## src/rtl/csel_div_pkg.sv

```systemverilog
// Shared types and constants for the carry-select sequential divider.
// Optional signed operation is enabled with the CSEL_DIV_SIGNED_EN macro.
package csel_div_pkg;

    typedef enum logic [1:0] {
        IDLE = 2'd0,
        CALC = 2'd1,
        DONE = 2'd2
    } state_t;

    localparam int DEF_WIDTH = 16;
    localparam int DEF_CHUNK = 4;

    // Wide enough for any practical WIDTH; sliced to WIDTH at the use site.
    localparam logic [63:0] DIV_ZERO_QUOTIENT = '1;

endpackage

```

## src/rtl/csel_sub.sv

```systemverilog
// (WIDTH+1)-bit carry-select subtractor: CHUNK-bit groups precompute both
// borrow-in cases, the incoming borrow selects; the MSB is a 1-bit stage.
module csel_sub
    import csel_div_pkg::*;
#(
    parameter int WIDTH = DEF_WIDTH,
    parameter int CHUNK = DEF_CHUNK
) (
    input  logic [WIDTH:0] a,
    input  logic [WIDTH:0] b,
    input  logic           borrow_in,
    output logic [WIDTH:0] diff,
    output logic           borrow_out
);

    localparam int GROUPS = WIDTH / CHUNK;

    logic [GROUPS:0] bchain;

    assign bchain[0] = borrow_in;

    for (genvar g = 0; g < GROUPS; g++) begin : g_grp
        logic [CHUNK:0] d0;
        logic [CHUNK:0] d1;

        // Bit CHUNK of each extended difference is that case's borrow-out.
        assign d0 = {1'b0, a[g*CHUNK +: CHUNK]} - {1'b0, b[g*CHUNK +: CHUNK]};
        assign d1 = {1'b0, a[g*CHUNK +: CHUNK]} - {1'b0, b[g*CHUNK +: CHUNK]}
                    - (CHUNK+1)'(1);

        assign diff[g*CHUNK +: CHUNK] = bchain[g] ? d1[CHUNK-1:0] : d0[CHUNK-1:0];
        assign bchain[g+1]            = bchain[g] ? d1[CHUNK]     : d0[CHUNK];
    end

    assign diff[WIDTH] = a[WIDTH] ^ b[WIDTH] ^ bchain[GROUPS];
    assign borrow_out  = (~a[WIDTH] & b[WIDTH]) |
                         (~(a[WIDTH] ^ b[WIDTH]) & bchain[GROUPS]);

endmodule

```

## src/rtl/csel_seq_divider.sv

```systemverilog
// Restoring divider retiring one quotient bit per cycle, valid/ready on both sides.
// Define CSEL_DIV_SIGNED_EN to add the signed_mode port (truncating signed division).
module csel_seq_divider
    import csel_div_pkg::*;
#(
    parameter int WIDTH = DEF_WIDTH,
    parameter int CHUNK = DEF_CHUNK
) (
    input  logic             clk,
    input  logic             rst_n,
    input  logic             in_valid,
    output logic             in_ready,
    input  logic [WIDTH-1:0] dividend,
    input  logic [WIDTH-1:0] divisor,
`ifdef CSEL_DIV_SIGNED_EN
    input  logic             signed_mode,
`endif
    output logic             out_valid,
    input  logic             out_ready,
    output logic [WIDTH-1:0] quotient,
    output logic [WIDTH-1:0] remainder,
    output logic             div_by_zero
);

    localparam int CNT_W = (WIDTH > 1) ? $clog2(WIDTH) : 1;

    state_t           state;
    state_t           state_nxt;
    logic [CNT_W-1:0] cnt;
    logic             dz_pend;
    logic             neg_q;
    logic             neg_r;

    logic [WIDTH-1:0] q_sh;
    logic [WIDTH-1:0] d_reg;
    logic [WIDTH:0]   r_reg;

    logic             accept;
    logic             sm;
    logic             div_zero_in;
    logic [WIDTH:0]   trial;
    logic [WIDTH:0]   diff;
    logic             borrow;
    logic [WIDTH:0]   r_next;
    logic [WIDTH-1:0] q_next;
    logic             unused_r_msb;

    function automatic logic [WIDTH-1:0] magnitude(input logic signed [WIDTH-1:0] v,
                                                   input logic en);
        return (en && v[WIDTH-1]) ? WIDTH'(-v) : WIDTH'(v);
    endfunction

    function automatic logic [WIDTH-1:0] apply_sign(input logic [WIDTH-1:0] v,
                                                    input logic neg);
        return neg ? WIDTH'(-v) : v;
    endfunction

`ifdef CSEL_DIV_SIGNED_EN
    assign sm = signed_mode;
`else
    assign sm = 1'b0;
`endif

    assign accept      = in_valid && in_ready;
    assign div_zero_in = (divisor == '0);
    assign in_ready    = (state == IDLE);
    assign out_valid   = (state == DONE);

    // The partial remainder never exceeds the divisor, so its top bit stays clear.
    assign trial        = {r_reg[WIDTH-1:0], q_sh[WIDTH-1]};
    assign unused_r_msb = r_reg[WIDTH];

    csel_sub #(
        .WIDTH (WIDTH),
        .CHUNK (CHUNK)
    ) u_sub (
        .a          (trial),
        .b          ({1'b0, d_reg}),
        .borrow_in  (1'b0),
        .diff       (diff),
        .borrow_out (borrow)
    );

    assign r_next = borrow ? trial : diff;
    assign q_next = {q_sh[WIDTH-2:0], ~borrow};

    always_comb begin
        state_nxt = state;
        unique case (state)
            IDLE:    if (accept) state_nxt = CALC;
            CALC:    if (dz_pend || cnt == '0) state_nxt = DONE;
            DONE:    if (out_ready) state_nxt = IDLE;
            default: state_nxt = IDLE;
        endcase
    end

    // Zero divisor spends one CALC cycle as a bypass so its result lands one edge after accept.
    always_ff @(posedge clk or negedge rst_n) begin
        if (!rst_n) begin
            state       <= IDLE;
            cnt         <= '0;
            dz_pend     <= 1'b0;
            neg_q       <= 1'b0;
            neg_r       <= 1'b0;
            quotient    <= '0;
            remainder   <= '0;
            div_by_zero <= 1'b0;
        end else begin
            state <= state_nxt;
            if (accept) begin
                dz_pend <= div_zero_in;
                cnt     <= div_zero_in ? '0 : CNT_W'(WIDTH - 1);
                neg_q   <= sm && (dividend[WIDTH-1] ^ divisor[WIDTH-1]);
                neg_r   <= sm && dividend[WIDTH-1];
            end else if (state == CALC) begin
                if (dz_pend) begin
                    quotient    <= DIV_ZERO_QUOTIENT[WIDTH-1:0];
                    remainder   <= q_sh;
                    div_by_zero <= 1'b1;
                end else if (cnt == '0) begin
                    quotient    <= apply_sign(q_next, neg_q);
                    remainder   <= apply_sign(r_next[WIDTH-1:0], neg_r);
                    div_by_zero <= 1'b0;
                end else begin
                    cnt <= cnt - CNT_W'(1);
                end
            end
        end
    end

    // Datapath registers are fully loaded on accept and need no reset.
    always_ff @(posedge clk) begin
        if (accept) begin
            q_sh  <= div_zero_in ? dividend : magnitude(dividend, sm);
            d_reg <= magnitude(divisor, sm);
            r_reg <= '0;
        end else if (state == CALC && !dz_pend) begin
            q_sh  <= q_next;
            r_reg <= r_next;
        end
    end

endmodule

```

## config.mk

```make
export PLATFORM = asap7
export DESIGN_NAME = csel_seq_divider
export DESIGN_NICKNAME = d
export VERILOG_FILES = /design/src/rtl/csel_div_pkg.sv /design/src/rtl/csel_sub.sv /design/src/rtl/csel_seq_divider.sv
export SDC_FILE = /design/constraint.sdc
export NUM_CORES = 1
export LEC_CHECK = 0
export BUFFER_PORTS_ARGS = -buffer_cell BUFx2_ASAP7_75t_R
export CAP_MARGIN = 25
export CORE_AREA = 3 3 13.4 13.6
export CORNER = TC
export DETAILED_ROUTE_END_ITERATION = 10
export DIE_AREA = 0 0 16.4 16.6
export PLACE_DENSITY = 0.85
export SYNTH_ARGS = -nofsm -noshare
export SYNTH_HDL_FRONTEND = slang
export SYNTH_SLANG_ARGS = --single-unit
```

## constraint.sdc

```tcl
# times in ps, capacitances in fF
create_clock -name clk -period 770 [get_ports clk]
set_input_delay 38.5 -clock clk [delete_from_list [all_inputs] [get_ports clk]]
set_output_delay 38.5 -clock clk [all_outputs]
set_load 1 [all_outputs]
```

* After elaboration in Yosys (flattened, before gate mapping)
Cells that the tools add are included.
Storage, ports and cells: RAM bits 0, output and inout port bits 35, register bits 88, word-level logic and storage cells 65, bits in read-only memories 0, latch bits 0, bits of input ports 36, memories kept 0
Operators by class: shift-type cells 0, muxes and demuxes 24, div/mod/pow operators 0, eq/ne operators 7, add/subtract/negate cells 8, reductions and logical operators 13, bitwise operators 4, multipliers 0, $lt $le $gt $ge 0
Operators with widths (count):
- 16-bit two-way mux | 7
- 4-bit two-way mux | 8
- 4-bit by 4-bit subtractor with 5-bit output | 4
- 16-bit logical NOT | 1
- 5-bit by 1-bit subtractor with 5-bit output, second input constant | 3
- 3-bit AND reduction | 3
- 2-bit two-way mux | 3
- 2-bit by 1-bit != test with 1-bit output, second input constant | 3
- 2-bit case mux with 3 select lines | 1
- 2-bit nonzero test | 3
- 1-bit two-way mux | 5
- 4-bit logical NOT | 1
- 2-bit != test, second input constant | 2
- 4-bit by 1-bit subtractor with 4-bit output, second input constant | 1
- 1-bit inverter | 3
- 2-bit by 1-bit == test with 1-bit output, second input constant | 1
- 2-bit == test, second input constant | 1
- 1-bit logical AND | 2
- 2-bit logical NOT | 1
- 1-bit AND | 1
- 1-bit logical NOT | 1
- 1-bit logical OR | 1

* Depth between registers and ports, before layout
Gate-level depths: netlist of the first run.
depth in word-level cells 9, mapped depth 14, mapped depth without buffers 13

* Hierarchy
From an unflattened synthesis of the first run, not the netlist that was laid out.
Second synthesis, totals: cell total of the unflattened synthesis 564, area total of the unflattened synthesis 75.539 sq um
Modules (own cells, without submodules):
- csel_seq_divider | instances 1, sequential area each 29.160 sq um, cells an instance 459, area each 63.642 sq um
- csel_sub | instances 1, sequential area each 0.000 sq um, cells an instance 105, area each 11.897 sq um

* Least setup slack after synthesis of the first run
Ideal clock, no wire load.
path type register to register, start point register r_reg[11], end point register r_reg[2], arrival 422.0 ps, setup time 20.5 ps, stages on the path, launching flop included 15, setup slack 327.6 ps, required time 749.5 ps, cell sequence DFFHQNx1 -> INVx1 -> OR2x2 -> FAx1 -> FAx1 -> INVx1 -> FAx1 -> OR3x1 -> INVx1 -> AND4x2 -> OAI21x1 -> BUFx6f -> NAND2x1 -> OA21x2 -> AO32x1
Between the ends: longest elaborated chain between the ends 5
RTL lines:
- start: declaration | line csel_seq_divider.sv:36 | logic [WIDTH:0] r_reg;
- start signal: assignment | line csel_seq_divider.sv:139 | r_reg <= r_next;
- 4-bit by 4-bit subtractor with 5-bit output (*) | line csel_sub.sv:27, csel_sub.sv:28
- 5-bit by 1-bit subtractor with 5-bit output | line csel_sub.sv:29 | - (CHUNK+1)'(1);
- 1-bit two-way mux (*) | line csel_sub.sv:32 | assign bchain[g+1] = bchain[g] ? d1[CHUNK] : d0[CHUNK];
- 1-bit AND (*) | line csel_sub.sv:37 | (~(a[WIDTH] ^ b[WIDTH]) & bchain[GROUPS]);
- 16-bit two-way mux (*) | line csel_seq_divider.sv:84 | assign r_next = borrow ? trial : diff;
Mark *: on every way between the ends. The rest lies on a longest branch, timed or not. A chain may end at the register's enable or synchronous reset.

* Worst setup path in the final report of the first run
start point register r_reg[11], end point register r_reg[3]
Same word-level chain as after synthesis.

==> results of run 1 <==
## layout make-up
cell class	count	area, um^2
repair buffers	111	8.12
well taps	76	2.22
clock buffers	11	1.06
flip-flops and latches	88	29.2
inverters	88	3.92
tie cells	40	1.75
clock inverters	5	0.452
fillers	529	29.4
multi-input cells	262	30.3
## per-layer routing
metal,track usage,up-vias,routed length (um)
M1,-,1763,-
M5,0.0128,0,24
M6,0,0,0
M3,0.118,306,668
M7,0,-,0
M4,0.0282,35,194
M2,0.144,2533,532
## stage by stage
stage / setup WS [ps] / instances / power (uW)
floorplan: 328 / 501 / 711
global placement: 289 / 626 / 762
detailed placement: 281 / 626 / 771
CTS: 273 / 676 / 844
global route: 255 / 681 / 877
finish: 276 / 681 / 844
## logic make-up after synthesis
| kind of cell | share of synthesized area |
|---|---|
| AOI/OAI and AO/OA | 0.251 |
| adders and majority gates | 0.0383 |
| buffers and inverters | 0.0872 |
| DFF | 0.447 |
| and+or+nand+nor | 0.127 |
| other | 0.000671 |
| xor gates and xnor gates | 0.0492 |
## layout by cell type (no fill, tap or decap), types with 2 or more instances in the layout
cell         netlist  layout
AO32x1            12      12
INVx2              2       2
INVx1             85      85
AO221x1           16      16
OA22x2             4       4
AOI22x1           17      17
OR4x1              3       3
AOI211x1           3       3
INVx4              1       2
TIEHIx1            1      40
OA21x2             6       6
BUFx2             21     118
NAND2x1           13      13
XOR2x2             2       2
AND3x1             9       9
OAI21x1            8       8
BUFx10             0       2
NOR2x1            22      22
MAJx2              5       5
AOI21x1            2       2
BUFx3              1       2
DFFASRHQNx1       40      40
FAx1               9       9
OR3x1              4       4
DFFHQNx1          48      48
XNOR2x2           18      18
AND2x2            35      35
OAI22x1           16      16
OR2x2              4       4
INVx3              0       2
AO21x1            46      46
## repair_timing
item / 4_1_cts / 5_1_grt
hold buffers: 34 / 5
endpoints found under the hold margin: 42 / 5
setup buffers: 0 / 0
## worst min-delay path by stage
stage                     start           to  slack (ps)  depth (start not counted)
floorplan                 rst_n       cnt[0]          17                          0
global placement    div_by_zero  div_by_zero          57                          1
detailed placement  quotient[7]  quotient[7]          60                          1
CTS                  divisor[1]     d_reg[1]         0.3                          3
global route          out_ready     state[1]        0.06                          4
finish                out_ready     state[1]           5                          4
## power by group
part	switching, uW	internal (uW)	leakage (uW)
clock	48.9	26.2	0.00176
combinational	236	246	0.0356
sequential	59.2	228	0.0185
## worst max-delay path: stages, from the launching register on
cell and delay, ps:
DFFHQNx1 71, INVx1 15, OR2x2 27, FAx1 27, FAx1 26, INVx1 19
FAx1 60, OR3x1 44, INVx1 12, AND4x2 38, OAI21x1 44, AND2x2 42
XNOR2x2 30, AO32x1 24
==> flow_summary_export.csv, run 1 <==
group,metric,value,unit
synth,synth_cell_types,38,
sta,worst_pin_slew,233,ps
sta,fin_crit,494,ps
grt,grt_max_degree,41,
route,drt-vias-per-instance,6.81,
grt,grt_pass1_vias,4320,
clocking,cts_max_path_buffers,2,
die,die-area,272,um^2
clocking,path_clk_slew,43,ps
die,core,106,um^2
synth,yosys-top-cells-count,"INVx1, DFFHQNx1, AO21x1, DFFASRHQNx1, AND2x2",
critical_path,worstSetupEndpoint,"r_reg[3]",
clocking,cts_buffers,9,
route,firstDrtPassIters,4,
clocking,cts.sinks,88,
sta,finalClockSkew,7.82,ps
route,ant_nets,0,
placement,dpl_cell_area,72.6,um^2
critical_path,r2r_cells,13,
flow_run,drv_cap,0,
critical_path,critical_path_peak_fanout,18,
synth,yosysSeqAreaShare,0.447,
grt,track_usage,0.0621,
power,powerDensity,11000,nW/um^2
synth,yosysWarningCount,1,
sta,fin_crit_sh,0.642,
critical_path,cp-end-kind,"register",
die,initial_core_util,0.613,
status,status,"finished, final reports clean",
synth,ys_ff_latch,88,
clocking,clock_latency,70,ps
placement,port_buffers,70,
grt,gr-total-overflow,0,
die,fp.dieW,16.4,um
clocking,htreeDepth,3,
route,dr_total_vias,4637,
synth,synthMostInstantiatedCell,"INVx1",
sta,setup_violations,0,
die,rows,38,
worst_hold_path,worstHoldPathType,"input port to register",
route,wl_per_cell,2.08,um
route,dr.first_iter.drc_count,91,
critical_path,crit_start,"r_reg[11]",
die,die_h,16.6,um
power,power.leakage,0.0559,uW
synth,yosysTopAreaCell,"DFFASRHQNx1",
synth,netlist.area_leader.share,0.233,
route,post-route-drc-count,0,
synth,synthTopCellsByArea,"DFFASRHQNx1, DFFHQNx1, AO21x1",
critical_path,worstPathArrival,547,ps
synth,ys_async_sr_fraction,0.455,
synth,synth_area_per_cell,0.141,um^2
grt,grt_pass1_wl,2.22,mm
clocking,cts_root_buffer,"BUFx2",
synth,ys.flop_type,"DFFHQNx1",
placement,place_congestion,0.567,
critical_path,startpoint_type,"register",
final_layout,drive_gt1_frac,0.345,
critical_path,r2r-end,"r_reg[3]",
sta,maxSlewHeadroom,0.272,
synth,synth_area,65.2,um^2
die,pin_count,71,
final_layout,areaGrowthSynthToFinish,18.1,%
clocking,cts_resized,0,
critical_path,crit_required,823,ps
sta,drv_slew,0,
sta,setup_tns,0,ps
critical_path,reg2reg_from,"r_reg[11]",
final_layout,fin_area,77.0,um^2
sta,fin_hold_ws,4.51,ps
sta,fmax,2020,MHz
final_layout,fin_nets,645,
critical_path,critPathKind,"register to register",
critical_path,r2r_slack,276,ps
synth,netlist_instances,462,
power,vdd_drop_max,4.24,mV
final_layout,post-route-util,0.724,
clocking,cts_tree,"built",
placement,hpwlAfterDp,1.05,mm
route,drt_wl_total,1.42,mm
sta,rsz0062_at_grt,"no",
final_layout,antenna_cells,0,
sta,finalHoldViolations,0,
(Power assumes the default switching activity.)
==> run 2: changes to the inputs <==
--- a/config.mk
+++ b/config.mk
@@ -7,11 +7,11 @@
 export LEC_CHECK = 0
 export BUFFER_PORTS_ARGS = -buffer_cell BUFx2_ASAP7_75t_R
 export CAP_MARGIN = 25
-export CORE_AREA = 3 3 13.4 13.6
+export CORE_AREA = 3 3 13.8 14
 export CORNER = TC
 export DETAILED_ROUTE_END_ITERATION = 10
-export DIE_AREA = 0 0 16.4 16.6
-export PLACE_DENSITY = 0.85
+export DIE_AREA = 0 0 16.8 17
+export PLACE_DENSITY = 0.8
 export SYNTH_ARGS = -nofsm -noshare
 export SYNTH_HDL_FRONTEND = slang
 export SYNTH_SLANG_ARGS = --single-unit
==> constraint.sdc (replaced) <==
# times in ps, capacitances in fF
create_clock -name clk -period 510 [get_ports clk]
set_input_delay 25.5 -clock clk [delete_from_list [all_inputs] [get_ports clk]]
set_output_delay 25.5 -clock clk [all_outputs]
set_load 1 [all_outputs]
==> run 2 against run 1 <==
Against the previous run: die area up 4.9%; flip-flop and latch count unchanged; routed wire length down 1.9%; critical path type unchanged.
==> flow_summary_export.csv, run 2 (synthesis results as in run 1) <==
group,metric,value,unit
status,status,"finished, final reports clean",
clocking,cts_tree,"built",
power,p_int,780,uW
power,vdd_drop_max,7.17,mV
grt,groute.layer.m2.usage,0.131,
placement,port_buffers,70,
final_layout,areaGrowthSynthToFinish,19.3,%
grt,track_usage,0.0586,
critical_path,startpoint_type,"register",
grt,grt_pass1_vias,4288,
clocking,path_clk_slew,25,ps
critical_path,critical_path_peak_fanout,18,
sta,setup_violations,0,
die,core,113,um^2
critical_path,critPathBufInv,3,
sta,drv_slew,0,
power,comb_power_share,0.575,
placement,place_congestion,0.558,
critical_path,max_stage_delay,65,ps
power,total_power,1290,uW
critical_path,crit_required,561,ps
route,wl_per_cell,2.02,um
final_layout,nFillCells,556,
sta,fmax,2060,MHz
grt,grt.busiest_layer,"M2",
sta,finalClockSkew,4.18,ps
sta,rsz0062_at_grt,"no",
route,ant_nets,0,
final_layout,fin_cells,690,
die,die-area,286,um^2
sta,setup_tns,0,ps
route,post-route-drc-count,0,
power,clockPowerShare,0.091,
route,drt-vias-per-instance,6.75,
critical_path,r2r_slack,25,ps
critical_path,path_cells,"INVx1 -> OR2x2 -> FAx1 -> FAx1 -> INVx1 -> FAx1 -> OR3x1 -> INVx1 -> AND4x2 -> OAI21x1 -> AND2x2 -> XNOR2x2 -> AO32x1",
grt,grt_pass1_wl,2.18,mm
grt,gr-total-overflow,0,
final_layout,drive_gt1_frac,0.353,
power,switching_share,0.396,
clocking,cts_root_buffer,"BUFx4",
die,die_h,17,um
placement,hpwlAfterDp,1.06,mm
critical_path,cp_slowest_cell,"DFFHQNx1",
critical_path,critPathKind,"register to register",
clocking,clock_latency,64,ps
sta,fin_crit,485,ps
sta,fin_crit_sh,0.951,
final_layout,fin_area,77.7,um^2
power,powerDensity,16600,nW/um^2
route,dr.first_iter.drc_count,131,
grt,m3_usage,0.110,
final_layout,seqCellArea,29.2,um^2
grt,use_m4,0.0254,
final_layout,layout_commonest_cell,"BUFx2",
placement,dpl_cell_area,73.2,um^2
route,dr_total_vias,4659,
clocking,cts_max_path_buffers,2,
route,drt_wl_total,1.39,mm
clocking,cts_buffers,9,
power,seq_power_share,0.334,
critical_path,crit_family,"simple AND/OR/NAND/NOR gates",
power,power.leakage,0.0569,uW
grt,grt_max_degree,41,
die,fp.dieW,16.8,um
sta,maxSlewHeadroom,0.355,
critical_path,worstPathArrival,536,ps
die,initial_core_util,0.576,
flow_run,drv_cap,0,
final_layout,final_cell_mix,"BUFx2, INVx1, DFFHQNx1",
sta,finalHoldViolations,0,
worst_hold_path,worstHoldPathType,"input port to asynchronous set/reset pin",
die,pin_count,71,
critical_path,cp-end-kind,"register",
sta,worst_pin_slew,206,ps
final_layout,antenna_cells,0,
final_layout,multi_input_area,30.3,um^2
power,p_sw,511,uW
clocking,htreeDepth,3,
final_layout,fin_nets,652,
die,rows,39,
clocking,cts_resized,0,
clocking,cts.sinks,88,
placement,placed_cells,634,
route,firstDrtPassIters,4,
-- run 2: power groups by stage --
stage	Clock (uW)	Combinational, uW	Sequential, uW
6_report	117	743	432
5_1_grt	124	782	438
4_1_cts	118	741	432
3_5_place_dp	0	733	440
3_3_place_gp	0	723	438
2_1_floorplan	0	649	425
-- run 2: stage by stage --
stage / util / setup slack (ps) / hold slack [ps]
2_1_floorplan: - / 67.6 / 4.34
3_3_place_gp: 0.647 / 31.0 / 52.3
3_5_place_dp: 0.647 / 19.0 / 52.7
4_1_cts: 0.686 / 19.9 / 1.33
5_1_grt: 0.687 / 4.37 / 0.731
6_report: 0.687 / 25.1 / 0.0142
-- run 2: final timing paths --
kind	start	to	depth (start not counted)
min in group clk	dividend[15]	q_sh[15]	3
hold reg to reg	div_by_zero	div_by_zero	1
hold / removal	rst_n	quotient[11]	2
setup / recovery	r_reg[11]	r_reg[5]	13
max in group asynchronous	rst_n	cnt[1]	2
setup reg to reg	r_reg[11]	r_reg[5]	13
-- run 2: timing repair --
| action | 4_1_cts | 5_1_grt |
|---|---|---|
| setup buffers | 0 | 1 |
| hold endpoints to repair | 73 | 1 |
| setup endpoints to repair | 0 | 1 |
| hold buffers | 38 | 1 |
-- run 2: layout make-up --
type / count / share of cell area
multi-input cells: 262 / 0.390
flip-flops and latches: 88 / 0.375
repair buffers: 118 / 0.112
inverters: 88 / 0.0505
well taps: 78 / 0.0293
tie cells: 40 / 0.0225
clock buffers: 14 / 0.0188
clock inverters: 2 / 0.00206
-- run 2: metal layers --
metal | wire, um | vias up
M1 | - | 1777
M6 | 0 | 0
M4 | 183 | 38
M2 | 519 | 2551
M7 | 0 | -
M5 | 46 | 0
M3 | 643 | 293
-- run 2: worst register-to-register path: cells and delay by family (launching register included) --
family          cells  stage delay [ps]
compound gates      2               69
xor+xnor            1               30
fa+ha+maj           3              112
buf+inv             3               47
flops               1               65
simple gates        4              150
==> run 3: changes to the inputs <==
--- a/config.mk
+++ b/config.mk
@@ -7,11 +7,11 @@
 export LEC_CHECK = 0
 export BUFFER_PORTS_ARGS = -buffer_cell BUFx2_ASAP7_75t_R
 export CAP_MARGIN = 25
-export CORE_AREA = 3 3 13.8 14
+export CORE_AREA = 3 3 12.5 14.6
 export CORNER = TC
 export DETAILED_ROUTE_END_ITERATION = 10
-export DIE_AREA = 0 0 16.8 17
-export PLACE_DENSITY = 0.8
+export DIE_AREA = 0 0 15.5 17.6
+export PLACE_DENSITY = 0.85
 export SYNTH_ARGS = -nofsm -noshare
 export SYNTH_HDL_FRONTEND = slang
 export SYNTH_SLANG_ARGS = --single-unit
==> constraint.sdc (replaced) <==
# times in ps, capacitances in fF
create_clock -name clk -period 580 [get_ports clk]
set_input_delay 29 -clock clk [delete_from_list [all_inputs] [get_ports clk]]
set_output_delay 29 -clock clk [all_outputs]
set_load 1 [all_outputs]
==> run 3 against run 2 <==
Against the previous run: first-iteration DRC count fell by 20%; via count is 0.94% lower; core utilization increased by 3.7 points.
==> flow_summary_export.csv, run 3 (synthesis results as in run 1) <==
group,metric,value,unit
status,status,"finished, final reports clean",
clocking,cts.sinks,88,
critical_path,crit_start,"r_reg[11]",
power,powerDensity,14600,nW/um^2
sta,setup_tns,0,ps
sta,setup_violations,0,
clocking,path_clk_slew,27,ps
placement,place_congestion,0.554,
route,wl_m4,160,um
sta,maxSlewHeadroom,0.445,
critical_path,crit_required,632,ps
final_layout,drive_gt1_frac,0.347,
power,power.leakage,0.0567,uW
final_layout,multi_input_area,30.3,um^2
sta,rsz0062_at_grt,"no",
die,die-area,273,um^2
power,p_int,682,uW
route,firstDrtPassIters,4,
grt,grt_pass1_vias,4435,
critical_path,critPathKind,"register to register",
flow_run,drv_cap,0,
final_layout,nFillCells,521,
die,die_h,17.6,um
power,comb_power_share,0.564,
power,vdd_drop_max,5.59,mV
critical_path,crit_family,"simple AND/OR/NAND/NOR gates",
die,fp.dieW,15.5,um
clocking,htreeDepth,3,
worst_hold_path,worstHoldPathType,"input port to register",
route,dr_wl_m3,710,um
sta,finalClockSkew,4.83,ps
sta,fin_crit,499,ps
die,rows,42,
critical_path,critical_path_peak_fanout,18,
route,dr_total_vias,4615,
final_layout,post-route-util,0.724,
final_layout,layout_commonest_cell,"BUFx2",
route,dr.first_iter.drc_count,105,
grt,track_usage,0.0622,
route,m2_length,486,um
final_layout,final_cell_mix,"BUFx2, INVx1, DFFHQNx1",
critical_path,worstPathArrival,550,ps
critical_path,startpoint_type,"register",
grt,grt_max_degree,41,
die,pin_count,71,
final_layout,fin_area,77.6,um^2
critical_path,cp_slowest_cell,"DFFHQNx1",
final_layout,seqCellArea,29.2,um^2
clocking,cts_resized,0,
power,p_sw,453,uW
placement,placed_cells,638,
final_layout,areaGrowthSynthToFinish,19.1,%
clocking,cts_buffers,9,
critical_path,max_stage_delay,66,ps
clocking,hold_buffers,35,
worst_hold_path,min-delay-start,"dividend[9]",
placement,port_buffers,70,
final_layout,fin_nets,646,
die,initial_core_util,0.608,
final_layout,antenna_cells,0,
sta,fin_crit_sh,0.860,
die,core,107,um^2
sta,finalHoldViolations,0,
critical_path,critPathBufInv,3,
route,post-route-drc-count,0,
placement,dpl_cell_area,73.2,um^2
power,seq_power_share,0.337,
clocking,cts_max_path_buffers,2,
critical_path,reg2reg_from,"r_reg[11]",
sta,fmax,2010,MHz
placement,hpwlAfterDp,1.06,mm
sta,fin_hold_ws,1.83,ps
final_layout,fin_cells,690,
route,drt_wl_total,1.41,mm
route,drt-vias-per-instance,6.69,
clocking,clock_latency,65,ps
clocking,cts_root_buffer,"BUFx4",
clocking,cts_setup_buffers,0,
grt,gr-total-overflow,0,
clocking,cts_tree,"built",
route,ant_nets,0,
power,switching_share,0.399,
route,wl_per_cell,2.04,um
critical_path,path_cells,"INVx1 -> OR2x2 -> FAx1 -> FAx1 -> INVx1 -> FAx1 -> OR3x1 -> INVx1 -> AND4x2 -> OAI21x1 -> AND2x2 -> XNOR2x2 -> AO32x1",
power,clockPowerShare,0.099,
critical_path,cp-end-kind,"register",
sta,drv_slew,0,
sta,worst_pin_slew,178,ps
grt,grt_pass1_wl,2.24,mm
==> run 3: layer usage <==
metal  track usage  vias up  part of all wire
M1               -     1766                 -
M2           0.124     2509              0.34
M3           0.132      296              0.50
M4          0.0249       44              0.11
M5          0.0206        0             0.038
M6               0        0                 0
M7               0        -                 0
==> run 3: worst paths after layout <==
path | endpoint | slack, ps | cells past startpoint
worst max-delay path | r_reg[5] | 81 | 13
worst min-delay path | q_sh[9] | 2 | 4
worst max register to register | r_reg[5] | 81 | 13
worst min register to register | div_by_zero | 58 | 1
max in group asynchronous | remainder[15] | 531 | 2
min in group asynchronous | quotient[2] | 8 | 2
==> run 3: final cells by class <==
type	count	area share
multi-input combinational	262	0.390
sequential	88	0.376
timing repair buffer	112	0.106
inverter	88	0.0505
tap	84	0.0315
tie	40	0.0225
clock buffer	13	0.0199
clock inverter	3	0.00357
==> run 3: per-stage QoR <==
stage / power [uW] / setup slack, ps
floorplan: 944 / 138
global placement: 1010 / 101
detailed placement: 1020 / 86.9
CTS: 1140 / 83.1
global route: 1180 / 61.2
finish: 1140 / 81.3
==> run 3: tightest hold or removal path: cells and delay by family <==
family                 cells  cell delay [ps]
buffers and inverters      2               23
and+or+nand+nor            1               11
AOI/OAI and AO/OA          1               19
==> run 3: power groups by stage <==
| stage | sequential [uW] | combinational (uW) | clock (uW) |
|---|---|---|---|
| 6_report | 382 | 640 | 113 |
| 5_1_grt | 388 | 671 | 119 |
| 4_1_cts | 382 | 642 | 113 |
| 3_5_place_dp | 389 | 636 | 0 |
| 3_3_place_gp | 386 | 623 | 0 |
| 2_1_floorplan | 373 | 570 | 0 |
